===== src/rtl/mem_access_stage.sv =====
// Memory-stage load/store unit: turns pipeline loads/stores into req/gnt/rvalid bus transactions.
// Optional MEM_MISALIGN_TRAP_EN: misaligned halfword/word accesses raise MisalignM instead of a request.
module mem_access_stage (
    input  logic        clk,
    input  logic        rst_n,
    input  logic        MemReadM,
    input  logic        MemWriteM,
    input  logic [2:0]  Funct3M,
    input  logic [31:0] ALUResultM,
    input  logic [31:0] WriteDataM,
    output logic [31:0] RdataM,
    output logic        StallM,
    output logic        dmem_req,
    output logic        dmem_we,
    output logic [31:0] dmem_addr,
    output logic [3:0]  dmem_be,
    output logic [31:0] dmem_wdata,
    input  logic        dmem_gnt,
    input  logic        dmem_rvalid,
    input  logic [31:0] dmem_rdata
`ifdef MEM_MISALIGN_TRAP_EN
    ,
    output logic        MisalignM
`endif
);

    // state | meaning
    // IDLE  | request driven combinationally from pipeline inputs
    // REQ   | request held from registers until dmem_gnt
    // RESP  | load granted, waiting for dmem_rvalid
    typedef enum logic [1:0] {IDLE = 2'd0, REQ = 2'd1, RESP = 2'd2} state_t;

    state_t      state_q, state_d;
    logic        we_q;
    logic [31:0] addr_q, wdata_q;
    logic [3:0]  be_q;
    logic [1:0]  off_q;
    logic [2:0]  funct3_q;

    logic        in_acc, in_we, is_byte, is_half, mis, issue, latch;
    logic [1:0]  off;
    logic [3:0]  in_be;
    logic [31:0] in_addr, in_wdata;
    logic [7:0]  byte_sel;
    logic [15:0] half_sel;
    logic [31:0] load_data;

    assign off = ALUResultM[1:0];

    always_comb begin
        in_acc = MemReadM | MemWriteM;
        in_we  = MemWriteM;
        // Stores only honour their own codes; loads share width with their unsigned variants.
        if (MemWriteM) begin
            is_byte = (Funct3M == 3'b000);
            is_half = (Funct3M == 3'b001);
        end else begin
            is_byte = (Funct3M[1:0] == 2'b00);
            is_half = (Funct3M[1:0] == 2'b01);
        end
        in_addr = {ALUResultM[31:2], 2'b00};
        if (is_byte) begin
            in_be    = 4'b0001 << off;
            in_wdata = {4{WriteDataM[7:0]}};
        end else if (is_half) begin
            in_be    = 4'b0011 << {off[1], 1'b0};
            in_wdata = {2{WriteDataM[15:0]}};
        end else begin
            in_be    = 4'b1111;
            in_wdata = WriteDataM;
        end
`ifdef MEM_MISALIGN_TRAP_EN
        mis = in_acc & ((is_half & off[0]) | (~is_byte & ~is_half & (off != 2'b00)));
`else
        mis = 1'b0;
`endif
        issue = in_acc & ~mis;
    end

    always_comb begin
        case (off_q)
            2'd0:    byte_sel = dmem_rdata[7:0];
            2'd1:    byte_sel = dmem_rdata[15:8];
            2'd2:    byte_sel = dmem_rdata[23:16];
            default: byte_sel = dmem_rdata[31:24];
        endcase
        half_sel = off_q[1] ? dmem_rdata[31:16] : dmem_rdata[15:0];
        case (funct3_q)
            3'b000:  load_data = {{24{byte_sel[7]}}, byte_sel};
            3'b100:  load_data = {24'b0, byte_sel};
            3'b001:  load_data = {{16{half_sel[15]}}, half_sel};
            3'b101:  load_data = {16'b0, half_sel};
            default: load_data = dmem_rdata;
        endcase
    end

    always_comb begin
        state_d    = state_q;
        latch      = 1'b0;
        dmem_req   = 1'b0;
        dmem_we    = we_q;
        dmem_addr  = addr_q;
        dmem_be    = be_q;
        dmem_wdata = wdata_q;
        StallM     = 1'b0;
        RdataM     = '0;
        case (state_q)
            IDLE: begin
                dmem_req   = issue;
                dmem_we    = in_we;
                dmem_addr  = in_addr;
                dmem_be    = in_be;
                dmem_wdata = in_wdata;
                if (issue) begin
                    if (dmem_gnt) begin
                        StallM = ~in_we;
                        if (!in_we) begin
                            state_d = RESP;
                            latch   = 1'b1;
                        end
                    end else begin
                        StallM  = 1'b1;
                        state_d = REQ;
                        latch   = 1'b1;
                    end
                end
            end
            REQ: begin
                dmem_req = 1'b1;
                StallM   = ~(dmem_gnt & we_q);
                if (dmem_gnt) state_d = we_q ? IDLE : RESP;
            end
            RESP: begin
                StallM = ~dmem_rvalid;
                if (dmem_rvalid) begin
                    state_d = IDLE;
                    RdataM  = load_data;
                end
            end
            default: state_d = IDLE;
        endcase
    end

`ifdef MEM_MISALIGN_TRAP_EN
    assign MisalignM = (state_q == IDLE) & mis;
`endif

    always_ff @(posedge clk or negedge rst_n) begin
        if (!rst_n) begin
            state_q  <= IDLE;
            we_q     <= 1'b0;
            addr_q   <= '0;
            be_q     <= '0;
            wdata_q  <= '0;
            off_q    <= '0;
            funct3_q <= '0;
        end else begin
            state_q <= state_d;
            if (latch) begin
                we_q     <= in_we;
                addr_q   <= in_addr;
                be_q     <= in_be;
                wdata_q  <= in_wdata;
                off_q    <= off;
                funct3_q <= Funct3M;
            end
        end
    end

endmodule


===== config.mk =====
export PLATFORM = asap7
export DESIGN_NAME = mem_access_stage
export DESIGN_NICKNAME = d
export VERILOG_FILES = /design/src/rtl/mem_access_stage.sv
export SDC_FILE = /design/constraint.sdc
export NUM_CORES = 1
export LEC_CHECK = 0
export ABC_AREA = 1
export BUFFER_PORTS_ARGS = -buffer_cell BUFx4_ASAP7_75t_R
export CORE_MARGIN = 2
export CORE_UTILIZATION = 57
export CORNER = TC
export CTS_CLUSTER_DIAMETER = 8
export CTS_CLUSTER_SIZE = 24
export DETAILED_ROUTE_END_ITERATION = 10
export PLACE_DENSITY = 0.88
export SLEW_MARGIN = 20
export SYNTH_ARGS = -nofsm -noshare
export SYNTH_HDL_FRONTEND = slang
export SYNTH_SLANG_ARGS = --single-unit

===== constraint.sdc =====
# times in ps, capacitances in fF
create_clock -name clk -period 560 [get_ports clk]
set_clock_uncertainty 5 [all_clocks]
set_input_delay 0 -clock clk [delete_from_list [all_inputs] [get_ports clk]]
set_output_delay 0 -clock clk [all_outputs]
set_load 1 [all_outputs]

After elaboration in Yosys (flattened, before gate mapping). Cells that the tools add are included.

Bits in registers: 74. Bits of input ports: 105.

Equal/unequal tests: 13. Shift-type cells: 2. Multiplexer cells: 30. Bitwise operators: 5. Reduce and logical (&&, ||, !) cells: 6.

Operators with widths (count): $mux W32 (6); $pmux W32 S4 (1); $pmux W8 S3 (1); $mux W16 (1); $mux W2 (6); $mux W4 (3); $mux W1 (9); $eq A2 B1 Y1 const B (3); $eq A3 B1 Y1 const B (2); $eq A3 B3 Y1 const B (2); $logic_not A2 Y1 (3); $logic_not A3 Y1 (2); $ne A2 B2 Y1 const B (3); $pmux W2 S3 (1); $eq A2 B2 Y1 const B (2); $reduce_and A4 Y1 (1); $shl A1 B2 Y4 const A (1); $shl A2 B2 Y4 const A (1); $ne A3 B3 Y1 const B (1); $not A1 Y1 (3); $pmux W1 S3 (1); $pmux W1 S2 (1); $and A1 B1 Y1 (1); $or A1 B1 Y1 (1).

Logic depth before layout (Yosys ltp). Gate-level depths: netlist of the first run.

Depth after elaboration: 5. Depth in mapped cells: 8.

Least setup slack after synthesis of the first run. Ideal clock, no wire load.

Path kind: register -> register. From: reg state_q[1]. To: reg wdata_q[10]. Library setup time: 27.8 ps. Arrival time: 228.8 ps. Data required time: 527.2 ps. Setup slack: 298.4 ps. Cell stages (with the launch flop): 7. Period minus slack after synthesis: 261.6 ps. Path through: DFFASRHQNx1 AND2x2 BUFx3 AND3x4 BUFx3 BUFx2 OAI21x1.

Word-level cells in the longest chain between the ends: 2.

Ends and longest elaborated chain: from (decl) (RTL line 33) `state_t state_q, state_d;`; from (signal assigned) (RTL line 158) `state_q <= state_d;`; $logic_not A2 Y1 (RTL line 107) `case (state_q)`; $mux W1 (RTL line 107); to (signal assigned) (RTL line 163) `wdata_q <= in_wdata;`; to (decl) (RTL line 35) `logic [31:0] addr_q, wdata_q;`.

No other way between the ends. A chain may end at the register's enable or synchronous reset.

Worst setup path after layout of the first run.
From: reg off_q[1]. To: out RdataM[21].

Word-level cells in the longest chain between the ends: 5.

Ends and longest elaborated chain: from (decl) (RTL line 37) `logic [1:0] off_q;`; from (signal assigned) (RTL line 155) `off_q <= '0;`; from (signal assigned) (RTL line 164) `off_q <= off;`; $eq A2 B2 Y1, or another cell as far along (RTL line 81) `case (off_q)`; $pmux W8 S3 (RTL line 81); $pmux W32 S4 * (RTL line 88) `case (funct3_q)`; $mux W32 * (RTL line 135) `if (dmem_rvalid) begin`; $mux W32 * (RTL line 107); to (decl) (RTL line 11) `output logic [31:0] RdataM,`.

Every way passes the cells marked *; elsewhere a longest branch is shown, timed or not.

==> results.sh, run 1 <==
export IMPL_num_nets_final=1210
export IMPL_die_area_sq_um=257
export IMPL_drtAntennaViolNets=0
export IMPL_cp_max_fo=22
export IMPL_via_count=8171
export IMPL_status="complete, no violations"
export IMPL_utilization=0.872
export IMPL_cts_setup_buffers=0
export IMPL_track_usage=0.121
export IMPL_dr_pass1_iters=4
export IMPL_worstMarginPinSlew_ps=276
export IMPL_cts_clk_slew_worst_paths_ps=25
export IMPL_avgSynthCellArea_sq_um=0.123
export IMPL_tns_ps=0
export IMPL_syn_inst=674
export IMPL_fmax_mhz=2360
export IMPL_clock_latency_ps=63
export IMPL_period_minus_slack_ps=424
export IMPL_fillers=519
export IMPL_cellLeakagePower_uw=0.0916
export IMPL_yosys_area_top_type_share=0.340
export IMPL_powerDensity_nw_per_um2=10800
export IMPL_crit_path_max_incr_delay_ps=79
export IMPL_path_delay_family="compound AO/OA/AOI/OAI gates"
export IMPL_syn_to_final_growth_pct=46.3
export IMPL_gp_congestion=0.596
export IMPL_end_kind="output pin"
export IMPL_combPwrFrac=0.669
export IMPL_cpMostUsedCell="AOI21x1"
export IMPL_setup_viol=0
export IMPL_final_max_slew_viol_count=0
export IMPL_ys_flop_type="DFFASRHQNx1"
export IMPL_mappedNetlistArea_sq_um=82.6
export IMPL_synth_seq_cells=74
export IMPL_cp_slowest_cell="DFFASRHQNx1"
export IMPL_grt_pass1_wl_microns=4070
export IMPL_worstPathRequired_ps=555
export IMPL_ys_warn_count=1
export IMPL_final_cells=1194
export IMPL_cts_sinks=74
export IMPL_drt_iter0_markers=208
export IMPL_antenna_cells=0
export IMPL_yosysSeqAreaShare=0.340
export IMPL_arrival_ps=419
export IMPL_cts_root_buf="BUFx4"
export IMPL_seqPwrFrac=0.256
export IMPL_maxSlewHeadroom=0.136
export IMPL_ys_async_sr_fraction=1.00
export IMPL_synth_cell_types=28
export IMPL_drive_gt1_frac=0.399
export IMPL_coreArea_sq_um=139
export IMPL_die_h_microns=16.0
export IMPL_io_pins=208
export IMPL_dp_cells=994
export IMPL_final_period_utilization=0.757
export IMPL_p_switching_uw=577
export IMPL_peakVddDrop_uv=5920
export IMPL_start_kind="register"
export IMPL_routed_wl_microns=2660
export IMPL_clockBufferDepth=2
export IMPL_power_frac_clock=0.075
export IMPL_cap_violations=0
export IMPL_synth_commonest_cells="153 x NOR2x1, 103 x AO21x1, 82 x AOI21x1, 74 x DFFASRHQNx1, 63 x INVx1"
export IMPL_die_w_microns=16.0
export IMPL_path_cells="BUFx3 > INVx2 > AOI21x1 > NAND2x1 > NAND2x1 > AOI21x1 > AOI21x1 > BUFx4"
export IMPL_drc=0
export IMPL_worstSetupPathType="reg2out"
export IMPL_gr_total_overflow=0
export IMPL_dp_hpwl_microns=1690
export IMPL_start_util=0.596
export IMPL_grt_max_degree=134
export IMPL_finalHoldViolations=0
export IMPL_cts_tree="done"
export IMPL_synth_area_top_cells="DFFASRHQNx1 34%, NOR2x1 16%, AOI21x1 12%"
export IMPL_synth_most_common_cell="NOR2x1"
export IMPL_grt_pass1_vias=7757
export IMPL_io_buffers=205
export IMPL_cts_buffers_inserted=9
export IMPL_path_buf_inv=3
export IMPL_vias_per_cell=6.84
export IMPL_yosys_area_top_type="DFFASRHQNx1"
export IMPL_placed_area_sq_um=106
export IMPL_h_tree_depth=3
export IMPL_fin_area_sq_um=121
export IMPL_p_int_uw=731
export IMPL_wl_per_cell_microns=2.23
export IMPL_hold_class="in2reg"
export IMPL_rsz0062_at_grt="false"
export IMPL_swShare=0.441
export IMPL_placement_rows=43
repair_timing:
item | in CTS | in global routing
hold endpoints to repair | 148 | 1
endpoints found under the setup margin | 0 | 0
hold buffers | 185 | 1
cells in the final DEF (no fill, tap or decap), types with 5 or more instances in the layout:
cell and n:
AO21x1 103, BUFx4 214, DFFASRHQNx1 74, INVx1 62, NAND2x1 47, BUFx2 185, OA21x2 10, AND2x2 12
AND3x1 5, NOR2x1 153, AOI21x1 82, TIEHIx1 74, OAI21x1 44, AOI22x1 10
logic make-up (layout without fill, tap and decap cells):
kind of cell | count (synthesis) | count (layout) | synth area share
AOI/OAI and AO/OA | 257 | 257 | 0.330
buffers and inverters | 117 | 477 | 0.0874
DFF | 74 | 74 | 0.340
other | 2 | 76 | 0.00106
and+or+nand+nor | 224 | 224 | 0.242
layout make-up:
cell class / count / area (sq um) / share of cell area
multi-input cells: 481 / 47.3 / 0.391
clock buffers: 10 / 1.12 / 0.00929
repair buffers: 397 / 35.3 / 0.292
tie cells: 76 / 3.32 / 0.0275
inverters: 66 / 2.97 / 0.0246
flip-flops and latches: 74 / 28.1 / 0.232
well taps: 86 / 2.51 / 0.0208
clock inverters: 4 / 0.335 / 0.00277
worst paths after layout:
kind / slack (ps) / depth (start not counted) / start / to
min reg2reg: 55 / 1 / wdata_q[13] / wdata_q[13]
max in group asynchronous: 496 / 5 / rst_n / be_q[1]
max reg2reg: 160 / 6 / state_q[0] / addr_q[6]
min in group asynchronous: 4 / 5 / rst_n / wdata_q[12]
min: 2 / 6 / WriteDataM[26] / wdata_q[26]
max: 136 / 8 / off_q[1] / RdataM[21]
per-stage QoR:
stage / total power [uW] / hold slack [ps] / setup WS, ps
after CTS: 1290 / 0.101 / 141
after global routing: 1350 / 0.165 / 119
after detailed placement: 1120 / 28.2 / 213
final: 1310 / 2.21 / 136
after global placement: 1110 / 28.0 / 220
after floorplan: 893 / -26.2 / 298
state kept, by name, indices dropped and copies added, names as in the netlist:
name      cells
we_q          1
off_q         2
wdata_q      32
be_q          4
addr_q       30
funct3_q      3
state_q       2
routing by layer:
metal  share of wire  GRT usage  wire length, microns
M2              0.28      0.227                   755
M3              0.52      0.265                  1380
M4              0.14     0.0510                   362
M5             0.059     0.0445                   157
M6                 0          0                     0
M7                 0          0                     0
worst min-delay path: stages:
cell	delay, ps
BUFx4	22
NAND2x1	13
OAI21x1	8
BUFx2	18
NOR2x1	14
AOI21x1	11
power by group through the flow:
stage	Combinational, uW	Clock (uW)	Sequential [uW]
CTS	858	96.7	331
global route	911	104	338
global placement	775	0	333
floorplan	571	0	322
detailed placement	787	0	335
finish	875	98.3	335
No activity file was read; power rests on OpenSTA's default activity.
==> run 2, diff against run 1 <==
--- a/config.mk
+++ b/config.mk
@@ -8,12 +8,12 @@
 export ABC_AREA = 1
 export BUFFER_PORTS_ARGS = -buffer_cell BUFx4_ASAP7_75t_R
 export CORE_MARGIN = 2
-export CORE_UTILIZATION = 57
+export CORE_UTILIZATION = 53
 export CORNER = TC
 export CTS_CLUSTER_DIAMETER = 8
 export CTS_CLUSTER_SIZE = 24
 export DETAILED_ROUTE_END_ITERATION = 10
-export PLACE_DENSITY = 0.88
+export PLACE_DENSITY = 0.83
 export SLEW_MARGIN = 20
 export SYNTH_ARGS = -nofsm -noshare
 export SYNTH_HDL_FRONTEND = slang
==> constraint.sdc (replaced) <==
# times in ps, capacitances in fF
create_clock -name clk -period 400 [get_ports clk]
set_clock_uncertainty 5 [all_clocks]
set_input_delay 0 -clock clk [delete_from_list [all_inputs] [get_ports clk]]
set_output_delay 0 -clock clk [all_outputs]
set_load 1 [all_outputs]
==> run 2 against run 1 <==
  * Combinational power up 41%
  * Largest power group unchanged
  * Non-clock buffer count rose by 11
  * Worst hold slack improved by 0.41 ps
  * Clock-buffer cell count rose by 1
  * Sequential cell count unchanged
  * Largest cell class unchanged
  * Clock power rose by 52%
==> results.sh, run 2 (synthesized netlist as in run 1, its figures left out) <==
export IMPL_coreArea_sq_um=151
export IMPL_wl_m3_microns=1230
export IMPL_cellLeakagePower_uw=0.0941
export IMPL_track_usage=0.110
export IMPL_finalHoldViolations=0
export IMPL_m4RoutedLength_microns=313
export IMPL_final_period_utilization=0.971
export IMPL_grt_max_degree=75
export IMPL_multiInputGateArea_sq_um=47.3
export IMPL_end_kind="output pin"
export IMPL_final_common_cell="BUFx4"
export IMPL_clock_latency_ps=63
export IMPL_rr_worst_depth=6
export IMPL_fin_area_sq_um=123
export IMPL_die_h_microns=16.5
export IMPL_top_register="wdata_q"
export IMPL_status="complete, no violations"
export IMPL_fmax_mhz=2570
export IMPL_syn_to_final_growth_pct=48.6
export IMPL_die_w_microns=16.5
export IMPL_grt_pass1_vias=7662
export IMPL_die_area_sq_um=272
export IMPL_fillers=728
export IMPL_cts_clk_slew_worst_paths_ps=25
export IMPL_placement_rows=45
export IMPL_cts_sinks=74
export IMPL_highest_layer="M5"
export IMPL_wirelength_m2_microns=813
export IMPL_num_nets_final=1221
export IMPL_maxSlewHeadroom=0.296
export IMPL_placed_area_sq_um=106
export IMPL_drc=0
export IMPL_rsz0062_at_grt="true"
export IMPL_cts_tree="done"
export IMPL_via_count=7927
export IMPL_gp_congestion=0.622
export IMPL_worstSetupPathType="reg2out"
export IMPL_start_util=0.547
export IMPL_holdPathEnd="wdata_q[31]"
export IMPL_h_tree_depth=3
export IMPL_cts_buffers_inserted=9
export IMPL_drive_gt1_frac=0.407
export IMPL_setup_viol=0
export IMPL_dr_pass1_iters=4
export IMPL_wl_per_cell_microns=2.06
export IMPL_gr_total_overflow=0
export IMPL_worstMarginPinSlew_ps=225
export IMPL_holdWs_ps=2.63
export IMPL_regToRegSetupSlack_ps=86
export IMPL_cp_max_fo=16
export IMPL_final_max_slew_viol_count=0
export IMPL_period_minus_slack_ps=388
export IMPL_grt_pass1_wl_microns=3870
export IMPL_start_kind="register"
export IMPL_vias_per_cell=6.55
export IMPL_hold_class="in2reg"
export IMPL_largest_reg_flops=32
export IMPL_arrival_ps=383
export IMPL_cap_violations=0
export IMPL_mostFrequentLayoutCells="215 x BUFx4, 188 x BUFx2, 152 x NOR2x1"
export IMPL_power_frac_clock=0.081
export IMPL_min_from="WriteDataM[15]"
export IMPL_min_path_cells=5
export IMPL_drt_iter0_markers=197
export IMPL_worstReg2RegStart="state_q[0]"
export IMPL_powerDensity_nw_per_um2=15000
export IMPL_regArea_sq_um=28.1
export IMPL_drtAntennaViolNets=0
export IMPL_peakVddDrop_uv=5050
export IMPL_clockBufferDepth=2
export IMPL_io_pins=208
export IMPL_swShare=0.433
export IMPL_io_buffers=205
export IMPL_reg_top3="wdata_q: 32 flops, addr_q: 30 flops, be_q: 4 flops"
export IMPL_seqPwrFrac=0.253
export IMPL_dp_hpwl_microns=1780
export IMPL_p_switching_uw=799
export IMPL_totalPowerFinal_uw=1850
export IMPL_combPwrFrac=0.666
export IMPL_antenna_cells=0
export IMPL_r2r_end="addr_q[28]"
export IMPL_routed_wl_microns=2490
export IMPL_cts_setup_buffers=0
export IMPL_tns_ps=0
export IMPL_worstPathRequired_ps=395
export IMPL_cts_root_buf="BUFx4"
export IMPL_p_int_uw=1050
-- run 2: changes by cell type in the layout (fill, tap and decap cells not counted), moves of 2 or more --
cell,change
BUFx16f,+2
BUFx3,+3
BUFx2,+3
BUFx6f,+3
-- run 2: worst max-delay path, cell delays in order (launching register included) --
cell	delay, ps
DFFASRHQNx1	95
INVx2	31
AOI21x1	18
NAND2x1	19
NAND2x1	16
AOI21x1	78
AOI21x1	23
BUFx4	33
-- run 2: what timing repair did --
action	CTS	global route
hold endpoints to repair	148	3
hold buffers	187	2
setup endpoints to repair	0	7
-- run 2: area by class of cell --
cell class | instances | share of cell area
Multi-Input combinational cell | 481 | 0.385
Timing Repair Buffer | 408 | 0.299
Clock inverter | 5 | 0.00356
Sequential cell | 74 | 0.229
Inverter | 66 | 0.0242
Tap cell | 90 | 0.0214
Tie cell | 76 | 0.0271
Clock buffer | 11 | 0.0106
-- run 2: power by group through the flow --
stage                     Sequential, uW  Combinational (uW)  Clock [uW]
after floorplan                      451                 799           0
after global placement               468                1090           0
after detailed placement             471                1110           0
after CTS                            465                1210         150
after global routing                 473                1290         157
final                                467                1230         149
-- run 2: worst max-delay path by stage --
stage	start	to	slack (ps)	cells after the start
global placement	funct3_q[1]	RdataM[4]	81	7
detailed placement	funct3_q[1]	RdataM[6]	76	7
CTS	funct3_q[1]	RdataM[6]	3	7
global route	off_q[1]	RdataM[21]	-5	7
finish	off_q[1]	RdataM[29]	12	7
floorplan	state_q[1]	wdata_q[10]	138	6
-- run 2: metal layers --
| layer | GRT usage | up-vias |
|---|---|---|
| M1 | - | 2997 |
| M3 | 0.233 | 603 |
| M5 | 0.0326 | 0 |
| M6 | 0 | 0 |
| M4 | 0.0404 | 122 |
| M2 | 0.230 | 4205 |
| M7 | 0 | - |
-- run 2: per-stage QoR --
step,std cells,utilization,setup slack (ps)
finish,1211,0.814,11.5
CTS,1207,0.808,2.69
global placement,1004,0.705,81.1
floorplan,748,-,138
global route,1211,0.814,-5.49
detailed placement,1004,0.705,75.7
==> run 3, diff against run 2 <==
--- a/config.mk
+++ b/config.mk
@@ -14,6 +14,7 @@
 export CTS_CLUSTER_SIZE = 24
 export DETAILED_ROUTE_END_ITERATION = 10
 export PLACE_DENSITY = 0.83
+export REMOVE_ABC_BUFFERS = 1
 export SLEW_MARGIN = 20
 export SYNTH_ARGS = -nofsm -noshare
 export SYNTH_HDL_FRONTEND = slang
==> run 3 against run 2 <==
  * The run now ends with hold timing unresolved
  * Register-to-register slack got worse by 24 ps
  * Wire length grew 5.4%
  * Global-route usage up 0.44 points
  * Clock power up 3%
  * Clock-buffer cell count up 1
  * Core utilization decreased by 0.15 points
  * Final cell count decreased by 0.50%
  * Sequential cell count unchanged
  * Worst hold slack got worse by 8.6 ps
  * Worst setup slack better by 19 ps
  * Via count up 1.8%
  * Critical path type unchanged
==> results.sh, run 3 (synthesized netlist as in run 1, its figures left out) <==
export IMPL_arrival_ps=365
export IMPL_reg_top3="wdata_q: 32 flops, addr_q: 30 flops, be_q: 4 flops"
export IMPL_top_register="wdata_q"
export IMPL_drt_iter0_markers=254
export IMPL_dp_hpwl_microns=1680
export IMPL_cts_clk_slew_worst_paths_ps=24
export IMPL_start_util=0.547
export IMPL_dr_pass1_iters=4
export IMPL_wl_m3_microns=1260
export IMPL_finalHoldViolations=1
export IMPL_final_common_cell="BUFx4"
export IMPL_largest_reg_flops=32
export IMPL_coreArea_sq_um=151
export IMPL_path_delay_family="buffers and inverters"
export IMPL_die_h_microns=16.5
export IMPL_grt_max_degree=134
export IMPL_syn_to_final_growth_pct=48.3
export IMPL_wirelength_m2_microns=823
export IMPL_hold_class="in2async"
export IMPL_cellLeakagePower_uw=0.0941
export IMPL_placement_rows=45
export IMPL_grt_pass1_vias=7695
export IMPL_cts_sinks=74
export IMPL_worstMarginPinSlew_ps=205
export IMPL_worstSetupPathType="reg2out"
export IMPL_setup_viol=0
export IMPL_powerDensity_nw_per_um2=15300
export IMPL_via_count=8066
export IMPL_h_tree_depth=3
export IMPL_antenna_cells=0
export IMPL_vias_per_cell=6.69
export IMPL_cts_buffers_inserted=9
export IMPL_routed_wl_microns=2630
export IMPL_crit_path_max_incr_delay_ps=97
export IMPL_die_w_microns=16.5
export IMPL_io_pins=208
export IMPL_holdWs_ps=-5.98
export IMPL_mostFrequentLayoutCells="214 x BUFx4, 186 x BUFx2, 153 x NOR2x1"
export IMPL_clockBufferDepth=2
export IMPL_gr_total_overflow=0
export IMPL_start_kind="register"
export IMPL_drc=0
export IMPL_highest_layer="M7"
export IMPL_period_minus_slack_ps=370
export IMPL_wl_per_cell_microns=2.18
export IMPL_worstPathRequired_ps=395
export IMPL_failed_checks="hold timing"
export IMPL_clock_latency_ps=63
export IMPL_io_buffers=205
export IMPL_cts_setup_buffers=0
export IMPL_cp_slowest_cell="OR3x1"
export IMPL_track_usage=0.115
export IMPL_cp_max_fo=22
export IMPL_rsz0062_at_grt="false"
export IMPL_final_period_utilization=0.924
export IMPL_grt_pass1_wl_microns=4000
export IMPL_drtAntennaViolNets=0
export IMPL_path_buf_inv=3
export IMPL_totalPowerFinal_uw=1870
export IMPL_m4RoutedLength_microns=380
export IMPL_status="complete, but fails checks"
export IMPL_end_kind="output pin"
export IMPL_cts_root_buf="BUFx4"
export IMPL_path_cells="INVx1 > OR3x1 > BUFx3 > AOI21x1 > BUFx4"
export IMPL_final_max_slew_viol_count=0
export IMPL_maxSlewHeadroom=0.358
export IMPL_num_nets_final=1216
export IMPL_die_area_sq_um=272
export IMPL_fmax_mhz=2710
export IMPL_cap_violations=0
export IMPL_drive_gt1_frac=0.403
export IMPL_cts_tree="done"
export IMPL_peakVddDrop_uv=5880
export IMPL_gp_congestion=0.593
## run 3: cell types whose count changed in the layout (fill, tap and decap cells not counted), moves of 2 or more
cell    before  now
BUFx2      188  186
BUFx10       1    5
INVx5        2    0
BUFx6f       4    0
## run 3: final timing paths
path,slack (ps),to,cells past startpoint,from
worst max-delay path,30,RdataM[29],5,state_q[0]
max in group asynchronous,332,wdata_q[11],5,rst_n
min in group clk,4,wdata_q[28],6,WriteDataM[28]
worst min register to register,55,wdata_q[10],1,wdata_q[10]
worst max register to register,62,addr_q[19],6,state_q[0]
worst min-delay path,-6,addr_q[24],5,rst_n
## run 3: cell type report
class	instances	area, sq um
Multi-Input combinational cell	481	47.3
Timing Repair Buffer	403	36.6
Fill cell	678	28.4
Sequential cell	74	28.1
Tie cell	76	3.32
Inverter	66	2.97
Tap cell	90	2.62
Clock buffer	12	1.50
Clock inverter	3	0.248
## run 3: routing by layer
metal / global-route usage / vias up
M1: - / 2986
M2: 0.230 / 4267
M3: 0.233 / 674
M4: 0.0552 / 135
M5: 0.0409 / 2
M6: 0 / 2
M7: 0.00170 / -
## run 3: power breakdown
group | switching [uW] | internal [uW] | leakage [uW] | total, uW
clock network | 81.0 | 73.0 | 0.00221 | 154
logic | 633 | 611 | 0.0789 | 1240
registers | 95.7 | 374 | 0.0130 | 470
## run 3: per-stage QoR
step | cells | setup TNS, ps | worst slack [ps] | utilization | area [sq um]
detailed placement | 1001 | 0 | 91.5 | 0.704 | 106
finish | 1205 | 0 | 30.5 | 0.812 | 123
CTS | 1203 | 0 | 32.0 | 0.807 | 122
floorplan | 697 | -17662 | -227 | - | 81.6
global route | 1205 | 0 | 15.8 | 0.812 | 123
global placement | 1001 | 0 | 97.8 | 0.704 | 106
## run 3: worst min-delay path: stages
cell and delay [ps]:
BUFx2 13, BUFx2 15, BUFx2 16, BUFx4 21, BUFx8 33
## run 3: repair_timing
action	in CTS	in global routing
endpoints found under the setup margin	0	16
endpoints found under the hold margin	148	0
hold buffers	187	0
